--- config.mk ---
export PLATFORM = ihp-sg13g2
export DESIGN_NAME = link_fib_gen
export DESIGN_NICKNAME = d
export VERILOG_FILES = /design/src/rtl/link_fib_gen.sv
export SDC_FILE = /design/constraint.sdc
export NUM_CORES = 1
export LEC_CHECK = 0
export BUFFER_PORTS_ARGS = -buffer_cell sg13g2_buf_1
export CORE_MARGIN = 20
export CORE_UTILIZATION = 55
export CTS_CLUSTER_SIZE = 7
export DETAILED_ROUTE_END_ITERATION = 12
export PLACE_DENSITY = 0.77
export SLEW_MARGIN = 10
export SYNTH_ARGS = -nofsm -noshare
export SYNTH_HDL_FRONTEND = slang
export SYNTH_SLANG_ARGS = --single-unit
--- constraint.sdc ---
create_clock -name clk -period 2 [get_ports clk]
set_clock_uncertainty 0.2 [all_clocks]
set_input_delay 0.2 -clock clk [delete_from_list [all_inputs] [get_ports clk]]
set_output_delay 0.2 -clock clk [all_outputs]
set_load 0.03 [all_outputs]
--- src/rtl/link_fib_gen.sv ---
// link_fib_gen: emits len Fibonacci terms (mod 2^WIDTH) as dual-rail tokens.
// ENC="TP" gives two-phase (transition) signalling; ENC="FP" gives four-phase
// return-to-zero signalling with an all-zero spacer after every token.
// Optional macro FIB_ACK_SYNC_EN: route out_ack through a two-flop synchronizer
// before the FSM. Without it, out_ack is used directly.
module link_fib_gen #(
   parameter int    WIDTH = 8,
   parameter int    LEN_W = 8,
   parameter string ENC   = "TP"
) (
   input  logic             clk,
   input  logic             rst,
   input  logic             start,
   input  logic [LEN_W-1:0] len,
   output logic [WIDTH-1:0] out_d0,
   output logic [WIDTH-1:0] out_d1,
   input  logic             out_ack,
   output logic             busy,
   output logic             done,
   output logic             ovf
);

   localparam bit IS_FP = (ENC == "FP");

   typedef enum logic [2:0] {
      S_IDLE, S_DRIVE, S_WAIT_ACK, S_RTZ, S_WAIT_RTZ, S_NEXT
   } state_t;

   state_t           state_q, state_d;
   logic [WIDTH-1:0] d0_q, d0_d, d1_q, d1_d;
   logic [WIDTH-1:0] a_q, a_d, b_q, b_d;     // a = term to emit, b = following term
   logic             ac_q, ac_d, bc_q, bc_d; // carry-out that produced a / b
   logic [LEN_W-1:0] cnt_q, cnt_d;           // terms still to emit, including a
   logic             ph_q, ph_d;             // last ack phase consumed (TP)
   logic             done_q, done_d, ovf_q, ovf_d;
   logic             ack_obs;

`ifdef FIB_ACK_SYNC_EN
   logic ack_s1_q, ack_s2_q;
   // Two-flop synchronizer: receiver may run on an unrelated clock
   always_ff @(posedge clk) begin
      if (rst) begin
         ack_s1_q <= 1'b0;
         ack_s2_q <= 1'b0;
      end else begin
         ack_s1_q <= out_ack;
         ack_s2_q <= ack_s1_q;
      end
   end
   assign ack_obs = ack_s2_q;
`else
   assign ack_obs = out_ack;
`endif

   // Next-state, rail and term-pair update
   always_comb begin
      state_d = state_q;
      d0_d    = d0_q;
      d1_d    = d1_q;
      a_d     = a_q;
      b_d     = b_q;
      ac_d    = ac_q;
      bc_d    = bc_q;
      cnt_d   = cnt_q;
      ph_d    = ph_q;
      done_d  = 1'b0;
      ovf_d   = ovf_q;
      case (state_q)
         S_IDLE: begin
            if (start) begin
               ovf_d = 1'b0;
               a_d   = '0;
               b_d   = WIDTH'(1);
               ac_d  = 1'b0;
               bc_d  = 1'b0;
               cnt_d = len;
               if (len == '0) done_d = 1'b1;
               else           state_d = S_DRIVE;
            end
         end
         S_DRIVE: begin
            if (IS_FP) begin
               d1_d = a_q;
               d0_d = ~a_q;
            end else begin
               d1_d = d1_q ^ a_q;
               d0_d = d0_q ^ ~a_q;
            end
            // Only a term that actually goes on the link can flag overflow
            if (ac_q) ovf_d = 1'b1;
            state_d = S_WAIT_ACK;
         end
         S_WAIT_ACK: begin
            if (IS_FP) begin
               if (ack_obs) state_d = S_RTZ;
            end else if (ack_obs != ph_q) begin
               ph_d    = ack_obs;
               state_d = S_NEXT;
            end
         end
         S_RTZ: begin
            d0_d    = '0;
            d1_d    = '0;
            state_d = S_WAIT_RTZ;
         end
         S_WAIT_RTZ: begin
            if (!ack_obs) state_d = S_NEXT;
         end
         S_NEXT: begin
            a_d          = b_q;
            ac_d         = bc_q;
            {bc_d, b_d}  = {1'b0, a_q} + {1'b0, b_q};
            cnt_d        = cnt_q - LEN_W'(1);
            if (cnt_d == '0) begin
               state_d = S_IDLE;
               done_d  = 1'b1;
            end else begin
               state_d = S_DRIVE;
            end
         end
         default: state_d = S_IDLE;
      endcase
   end

   // State and datapath registers, synchronous reset
   always_ff @(posedge clk) begin
      if (rst) begin
         state_q <= S_IDLE;
         d0_q    <= '0;
         d1_q    <= '0;
         a_q     <= '0;
         b_q     <= WIDTH'(1);
         ac_q    <= 1'b0;
         bc_q    <= 1'b0;
         cnt_q   <= '0;
         ph_q    <= 1'b0;
         done_q  <= 1'b0;
         ovf_q   <= 1'b0;
      end else begin
         state_q <= state_d;
         d0_q    <= d0_d;
         d1_q    <= d1_d;
         a_q     <= a_d;
         b_q     <= b_d;
         ac_q    <= ac_d;
         bc_q    <= bc_d;
         cnt_q   <= cnt_d;
         ph_q    <= ph_d;
         done_q  <= done_d;
         ovf_q   <= ovf_d;
      end
   end

   assign out_d0 = d0_q;
   assign out_d1 = d1_q;
   assign busy   = (state_q != S_IDLE);
   assign done   = done_q;
   assign ovf    = ovf_q;

endmodule

==> results of run 1 <==
repair_timing:
| item | 4_1_cts | 5_1_grt |
|---|---|---|
| hold endpoints to repair | 4 | 0 |
| gates resized for setup | 0 | 0 |
| hold buffers | 4 | 0 |
registers in the layout, indices dropped and copies added, names as in the netlist:
signal	cells
bc_q	1
ph_q	1
done	1
cnt_q	8
ovf	1
b_q	8
state_q	3
ac_q	1
out_d1	8
out_d0	8
a_q	8
critical path: cells and delay by family, from the launching register on:
kind	cells	cell delay (ns)
DFF	1	0.21
and+or+nand+nor	3	0.32
buffers and inverters	1	0.13
AOI/OAI and AO/OA	4	0.66
area by class of cell:
class / instances / area (um2)
Multi-Input combinational cell: 251 / 2320
Clock buffer: 9 / 131
Fill cell: 453 / 2830
Inverter: 16 / 87.1
Sequential cell: 48 / 2350
Timing Repair Buffer: 60 / 472
Tie cell: 48 / 348
layer usage:
metal	vias to the layer above	routed length [um]
Metal5	-	0
Metal4	0	336
Metal3	71	3780
Metal2	1126	4720
Metal1	1362	-
cell families (layout without fill, tap and decap cells):
| family | Yosys count | in the layout | synth area share (%) |
|---|---|---|---|
| other cells | 1 | 48 | 0.147 |
| flops | 48 | 48 | 47.7 |
| buf+inv | 36 | 85 | 5.15 |
| xor+xnor | 5 | 5 | 1.47 |
| compound gates | 100 | 100 | 20.3 |
| simple gates | 146 | 146 | 25.2 |
worst paths after layout:
kind / start / end / slack [ns] / cells after the start
min reg2reg: ovf$_SDFFE_PP0P_ / ovf$_SDFFE_PP0P_ / 0.11 / 2
max: a_q[1]$_SDFFE_PP0P_ / bc_q$_SDFFE_PP0P_ / 0.35 / 8
min: len[7] / cnt_q[7]$_SDFFE_PP0P_ / 0.02 / 3
max reg2reg: a_q[1]$_SDFFE_PP0P_ / bc_q$_SDFFE_PP0P_ / 0.35 / 8
cell usage in the layout (no fill, tap or decap):
master and count:
buf_4 9, or4_1 1, nand2_1 24, a22oi_1 25, a221oi_1 6, nor3_1 6, nand3b_1 3, or3_1 3
or2_1 4, dlygate4sd3_1 4, nor4_1 5, nor3_2 2, nand3_1 11, o21ai_1 36, nor2_1 62, nand2b_1 3
buf_1 56, and4_1 2, dfrbpq_1 48, xnor2_1 5, a21oi_1 28, and2_1 10, inv_1 16, nor2_2 1
a21o_1 5, tiehi 48, nor2b_1 3, nand4_1 6
stage by stage:
| step | setup WS (ns) | util (%) | cell area [um2] |
|---|---|---|---|
| after floorplan | 0.621 | - | 5270 |
| after CTS | 0.334 | 66.9 | 5710 |
| after global placement | 0.454 | 64.6 | 5510 |
| final | 0.350 | 66.9 | 5710 |
| after detailed placement | 0.398 | 64.6 | 5510 |
| after global routing | 0.212 | 66.9 | 5710 |
where the power goes:
| part | switching [W] | total [W] | internal (W) |
|---|---|---|---|
| Sequential | 0.0000324 | 0.00141 | 0.00138 |
| Clock | 0.000196 | 0.000362 | 0.000165 |
| Combinational | 0.000225 | 0.000328 | 0.000103 |
| Total | 0.000454 | 0.00210 | 0.00164 |
==> metrics, run 1 <==
area delta synth->final 15.7%; HPWL after detailed placement 6790 um; row cnt 24; CTS buffer count 9; drt via density 5.92; H-tree Lvls 3; synthesized instance count 336; Starting Density 57.8%; final worst-path cycle share 82.5%; Yosys warning count 1; max frequency 0.606 GHz; CP startpoint kind flip-flop; Reg clk slew, reported paths 0.05 ns; max-fanout violation count 0; net count reported at finish 446; PwrDens 367 nW/um2; CP required 1.90 ns; initial antenna violation count 0; CP max-delay cell dfrbpq_1; Commonest cells post-synth 62 x nor2_1, 48 x dfrbpq_1, 36 x o21ai_1; Max VDD drop 4440 uV; Final Routed Wirelength 8830 um; post-route non-filler standard cell count 432; Core Region 8530 um2; largest net degree at the start of global routing 9; unrepaired setup endpoints after global routing no; clk sinks 48; layer with the highest usage Metal2; worst setup path class flip-flop to flip-flop; Tap Cells 0; crit-path max FO 5; maxcap violations 0; WHS 0.0230 ns; min cycle time layout 1.65 ns; share of cells above drive strength 1 2.78%; Area contributors post-synth dfrbpq_1 48%, nor2_1 9.1%, o21ai_1 6.6%; leakage 194 nW; measured slew at the worst slew-check pin 0.358 ns; Yosys reg bits 48; sequential area share after synthesis 47.7%; ANT cells 0; detailed-route via count 2559; GR Util Metal2 18.3%; outcome finished clean; first-pass GRT wire length 14600 um; routability cong. 0.469; die area 18100 um2; CP cell instances buf_1 -> or2_1 -> a221oi_1 -> o21ai_1 -> a221oi_1 -> nor3_2 -> o21ai_1 -> nand3_1; TritonCTS clock tree built; Worst EP arrival 1.55 ns; Finish-stage setup viols 0; WL/cell 20.4 um; Metal4 GRT Util 0.132%; Max Buffers Root-to-Sink 2; total negative slack 0 ns; number of global-route vias before repair 2528; 1st-pass router iterations 4; Skew-Pair Late Insertion Delay 0.23 ns; Main synth FF type dfrbpq_1; Metal3 GRT Util 10.6%; Final Hold Fails 0; Worst slew margin 85.7%; DR DRC count 0; Mapped Area 4930 um2; Design Power 0.00210 W; I/O Pins 31; Final ANT Viol Nets 0; leading area contributor after synthesis dfrbpq_1; PortBufs 30; die height 135 um; clk root buf buf_4; max incr delay on CP 0.21 ns; buffer count from post-CTS setup fixing 0; share of the synthesized area in the top cell type 47.7%; GRT Resource Usage Total 7.02%; Avg Inst Size Synth 14.7 um2; Netlist cell types 28; Slew Limit Fails 0; GRT Residual Overflow 0; worst hold path type primary input to flip-flop; Die Width 135 um; Critical Path End Type flip-flop; count leader, synth nor2_1; Iter 0 DRT Violations 165; placed cells 419
Note: power is estimated with default switching activity, not from simulation.
==> inputs of run 2 (changes only) <==
Settings changed: CORE_UTILIZATION 55 to 53, PLACE_DENSITY 0.77 to 0.78.
Clock period 2 ns to 1.4 ns, I/O delays scaled along.
==> run 2 against run 1 <==
  * The flow now finishes with violations (negative setup slack)
  * Critical path depth grew 2
  * Global-route usage grew 0.45 points
  * Flip-flop and latch count is the same
  * Register-to-register slack lost 0.52 ns
  * Routed wire length increased by 12%
  * Clock power up 46%
  * Final cell count rose by 10%
  * Worst setup slack worse by 0.52 ns
  * Die area is 2.6% higher
  * First-iteration DRC count is 31% higher
  * Power up 47%
  * Fmax up 5.0%
  * Largest cell class unchanged
==> metrics, run 2 (synthesis gave the netlist of run 1 again) <==
outcome finished with violations; failing checks negative setup slack; routability cong. 0.477 (+1.6%); most frequent cells in the layout 78 x buf_1, 62 x nor2_1, 48 x tiehi; Critical Path End Type flip-flop; min cycle time layout 1.57 ns (-0.0792 ns); largest net degree at the start of global routing 9 (unchanged); Worst Hold Depth 4 (+1); Reg2Reg Setup Slack -0.17 ns (-0.52 ns); crit-path max FO 4 (-1); unrepaired setup endpoints after global routing yes; Reg area 2360 um2 (+0.15%); Filler cells 415 (-8.4%); WHS 0.0184 ns (-0.00461 ns); GRT Residual Overflow 0 (unchanged); 1st-pass router iterations 4 (unchanged); GRT Resource Usage Total 7.48% (+0.45 points); Skew-Pair Late Insertion Delay 0.23 ns (about the same); commonest non-fill, non-tap cell in the layout buf_1; final worst-path cycle share 112% (+30 points); Metal4 GRT Util 0.359% (+0.23 points); clk root buf buf_4; Metal3 wire length 4090 um (+8.3%); drt via density 5.85 (-1.3%); Worst R2R Path Depth 10 (+2); PwrDens 499 nW/um2 (+36%); max-fanout violation count 0 (unchanged); leakage 187 nW (-3.7%); Iter 0 DRT Violations 216 (+31%); net count reported at finish 489 (+9.6%); WL Metal2 5290 um (+12%); CTS buffer count 9 (unchanged); Core Util, Final 71.1% (+4.3 points); Slew Limit Fails 0 (unchanged); worst r2r dst bc_q$_SDFFE_PP0P_; ANT cells 0 (unchanged); min-delay src start; detailed-route via count 2777 (+8.5%); routed wl Metal4 546 um (+63%); max incr delay on CP 0.21 ns (about the same); Final ANT Viol Nets 0 (unchanged); max frequency 0.637 GHz (+5.0%); Max VDD drop 3940 uV (-11%); Core Region 8710 um2 (+2.0%); Max Buffers Root-to-Sink 2 (unchanged); WL/cell 20.9 um (+2.2%); worst setup path class flip-flop to flip-flop; number of global-route vias before repair 2681 (+6.1%); clk sinks 48 (unchanged); Worst slew margin 88.8% (+3.1 points); WHS Endpoint done$_SDFF_PP0_; GR Util Metal2 19.1% (+0.79 points); DR DRC count 0 (unchanged); CP max-delay cell dfrbpq_2; total negative slack -0.694 ns (-0.694 ns); start of the worst register-to-register path a_q[1]$_SDFFE_PP0P_; Final Routed Wirelength 9930 um (+12%); worst hold path type primary input to flip-flop; first-pass GRT wire length 15700 um (+7.6%); row cnt 24 (unchanged); die area 18600 um2 (+2.6%); H-tree Lvls 3 (unchanged); CP cell instances buf_8 -> and2_1 -> a221oi_1 -> buf_2 -> o21ai_1 -> buf_1 -> a221oi_1 -> nor3_2 -> nand4_1 -> nand3_1; measured slew at the worst slew-check pin 0.280 ns (-0.0789 ns); Worst EP arrival 1.48 ns (-0.07 ns); Die Width 136 um (+1.3%); Multi-input gate area 2350 um2 (+1.3%); I/O Pins 31 (unchanged); CP startpoint kind flip-flop; crit-path most repeated cell a221oi_1; Reg clk slew, reported paths 0.05 ns (about the same); PnR worst setup slack -0.171 ns (-0.521 ns); Metal3 GRT Util 11.4% (+0.76 points); Starting Density 56.6% (-1.2 points); initial antenna violation count 0 (unchanged); Tap Cells 0 (unchanged); die height 136 um (+1.3%); CP startpoint a_q[1]$_SDFFE_PP0P_; TritonCTS clock tree built; Finish-stage setup viols 5 (+5); PortBufs 30 (unchanged); Final Hold Fails 0 (unchanged); layer with the highest usage Metal2; area delta synth->final 25.6%; maxcap violations 0 (unchanged); HPWL after detailed placement 7380 um (+8.6%); CP required 1.31 ns (-0.59 ns); share of cells above drive strength 1 7.37% (+4.6 points)
run 2: cell types whose count changed in the layout (fill, tap and decap cells not counted), sizes merged:
cell	delta
buf	+38
dlygate4sd3	+5
run 2: cell type report:
| type | count | share of cell area, % |
|---|---|---|
| multi-input combinational | 251 | 37.9 |
| timing repair buffer | 103 | 15.0 |
| clock buffer | 9 | 2.11 |
| inverter | 16 | 1.41 |
| tie | 48 | 5.62 |
| sequential | 48 | 38.0 |
run 2: layer usage:
layer	vias to the layer above	share of wire [%]
Metal1	1446	-
Metal2	1227	53
Metal3	104	41
Metal4	0	5.5
Metal5	-	0
run 2: timing repair:
item | CTS | global route
hold endpoints to repair | 9 | 0
hold buffers | 9 | 0
pin swaps | 15 | 11
endpoints found under the setup margin | 5 | 11
setup buffers | 5 | 7
gates resized for setup | 5 | 5
run 2: power by group:
part,switching [W],internal [W]
sequential,0.0000473,0.00196
combinational,0.000341,0.000208
clock,0.000292,0.000237
total,0.000680,0.00241
run 2: worst max path at each step:
stage,to,slack [ns],cells after the start
floorplan,b_q[4]$_SDFFE_PP0P_,0.02,8
global placement,bc_q$_SDFFE_PP0P_,-0.03,7
detailed placement,b_q[4]$_SDFFE_PP0P_,-0.16,7
CTS,b_q[4]$_SDFFE_PP0P_,-0.13,7
global route,bc_q$_SDFFE_PP0P_,-0.22,10
finish,bc_q$_SDFFE_PP0P_,-0.17,10
run 2: critical path, delay by kind of cell (launching register included):
family	cells	cell delay (ns)
flip-flops	1	0.21
AO/OA/AOI/OAI	3	0.29
buffers and inverters	3	0.30
AND/OR/NAND/NOR	4	0.45
run 2: per-stage QoR:
step | setup slack (ns) | cell area [um2] | std cells | total power, W
global placement | -0.0276 | 5760 | 445 | 0.00253
global route | -0.216 | 6200 | 475 | 0.00321
finish | -0.171 | 6200 | 475 | 0.00309
floorplan | 0.0205 | 5270 | 383 | 0.00236
detailed placement | -0.158 | 5760 | 445 | 0.00254
CTS | -0.133 | 6090 | 468 | 0.00308
==> inputs of run 3 (changes only) <==
Settings changed: SKIP_CTS_REPAIR_TIMING from default to 1.
==> run 3 against run 2 <==
  * The flow still finishes with violations (negative setup slack)
  * Worst setup slack gained 0.0037 ns
  * Cell area decreased by 0.88%
  * Register-to-register slack about the same
  * First-iteration DRC count increased by 21%
  * Die area did not move
  * Critical path depth shrank 2
  * Sequential power barely moved
  * Power grew 0.18%
  * Count of clock-buffer cells in the layout unchanged
  * Sequential share of layout area up 0.34 points
==> metrics, run 3 (synthesis gave the netlist of run 1 again) <==
1st-pass router iterations 4 (unchanged); clk root buf buf_4; maxcap violations 0 (unchanged); Die Width 136 um (unchanged); GRT Resource Usage Total 7.29% (-0.19 points); most frequent cells in the layout 76 x buf_1, 61 x nor2_1, 48 x tiehi; Core Util, Final 70.5% (-0.63 points); Final Hold Fails 0 (unchanged); crit-path max FO 5 (+1); net count reported at finish 485 (-0.82%); WL Metal2 5330 um (+0.70%); measured slew at the worst slew-check pin 0.306 ns (+0.0260 ns); area delta synth->final 24.5%; commonest non-fill, non-tap cell in the layout buf_1; Final Routed Wirelength 9920 um (about the same); CP startpoint kind flip-flop; ANT cells 0 (unchanged); Starting Density 56.6% (unchanged); drt via density 5.99 (+2.4%); Max VDD drop 4540 uV (+15%); I/O Pins 31 (unchanged); Core Region 8710 um2 (unchanged); CP endpoint b_q[4]$_SDFFE_PP0P_; Worst EP arrival 1.45 ns (-0.03 ns); share of cells above drive strength 1 6.79% (-0.57 points); outcome finished with violations; PortBufs 30 (unchanged); failing checks negative setup slack; start of the worst register-to-register path b_q[1]$_SDFFE_PP0P_; initial antenna violation count 0 (unchanged); detailed-route via count 2819 (+1.5%); die height 136 um (unchanged); Critical Path End Type flip-flop; Tap Cells 0 (unchanged); Reg clk slew, reported paths 0.05 ns (about the same); WL/cell 21.1 um (+0.79%); CP startpoint b_q[1]$_SDFFE_PP0P_; max-fanout violation count 0 (unchanged); Reg2Reg Setup Slack -0.17 ns (about the same); die area 18600 um2 (unchanged); leakage 187 nW (about the same); PnR worst setup slack -0.167 ns (+0.00370 ns); largest net degree at the start of global routing 9 (unchanged); TritonCTS clock tree built; WHS 0.0132 ns (-0.00525 ns); routability cong. 0.477 (unchanged); CTS buffer count 9 (unchanged); routed wl Metal4 502 um (-8.1%); Finish-stage setup viols 5 (unchanged); unrepaired setup endpoints after global routing yes; CP required 1.28 ns (-0.03 ns); min cycle time layout 1.57 ns (-0.00370 ns); max frequency 0.638 GHz (+0.24%); final worst-path cycle share 112% (-0.26 points); Metal3 wire length 4060 um (-0.56%); Iter 0 DRT Violations 262 (+21%); Final ANT Viol Nets 0 (unchanged); Worst slew margin 87.8% (-1.0 points); row cnt 24 (unchanged); H-tree Lvls 3 (unchanged); PwrDens 504 nW/um2 (+1.1%); DR DRC count 0 (unchanged); worst setup path class flip-flop to flip-flop; clk sinks 48 (unchanged); Max Buffers Root-to-Sink 2 (unchanged); worst hold path type primary input to flip-flop; Design Power 0.00309 W (+0.18%); number of global-route vias before repair 2590 (-3.4%); Worst R2R Path Depth 8 (-2); worst r2r dst b_q[4]$_SDFFE_PP0P_; dpl ws -0.158 ns (unchanged); Skew-Pair Late Insertion Delay 0.23 ns (about the same); GRT Residual Overflow 0 (unchanged); HPWL after detailed placement 7380 um (unchanged); first-pass GRT wire length 15400 um (-2.4%); Slew Limit Fails 0 (unchanged)
[run 3: worst min path at each step]
stage	start	end	slack, ns	cells after the start
3_5_place_dp	ovf$_SDFFE_PP0P_	ovf$_SDFFE_PP0P_	0.09	2
2_1_floorplan	out_ack	ph_q$_SDFFE_PP0P_	0.05	2
6_report	start	done$_SDFF_PP0_	0.01	4
4_1_cts	len[1]	cnt_q[1]$_SDFFE_PP0P_	-0.1	3
5_1_grt	start	done$_SDFF_PP0_	0.03	4
3_3_place_gp	ovf$_SDFFE_PP0P_	ovf$_SDFFE_PP0P_	0.09	2
[run 3: metrics by stage]
step / cell area [um2] / setup TNS (ns) / instances
after floorplan: 5270 / 0 / 383
after global placement: 5760 / -0.0308 / 445
after detailed placement: 5760 / -0.632 / 445
after CTS: 5890 / -0.876 / 454
after global routing: 6140 / -0.940 / 471
final: 6140 / -0.551 / 471
[run 3: power by group]
group / internal (W) / switching (W)
logic: 0.000208 / 0.000340
registers: 0.00196 / 0.0000474
clock network: 0.000237 / 0.000298
total: 0.00241 / 0.000686
[run 3: routing by layer]
| layer | vias up | track usage, % | share of wire [%] |
|---|---|---|---|
| Metal1 | 1441 | - | - |
| Metal2 | 1256 | 18.7 | 54 |
| Metal3 | 120 | 11.2 | 41 |
| Metal4 | 2 | 0.154 | 5.1 |
| Metal5 | - | 0 | 0.23 |
[run 3: critical path, stage by stage, from the launching register on]
cell      delay (ns)
dfrbpq_2        0.20
or2_1           0.13
a221oi_1        0.22
o21ai_1         0.10
buf_4           0.10
and2_1          0.08
xnor2_1         0.12
nand2b_1        0.10
a221oi_1        0.16
[run 3: cell type report]
type / instances / area, um2
fill: 431 / 2570
sequential: 48 / 2360
multi-input combinational: 251 / 2340
timing repair buffer: 99 / 885
tie: 48 / 348
clock buffer: 9 / 131
inverter: 16 / 87.1
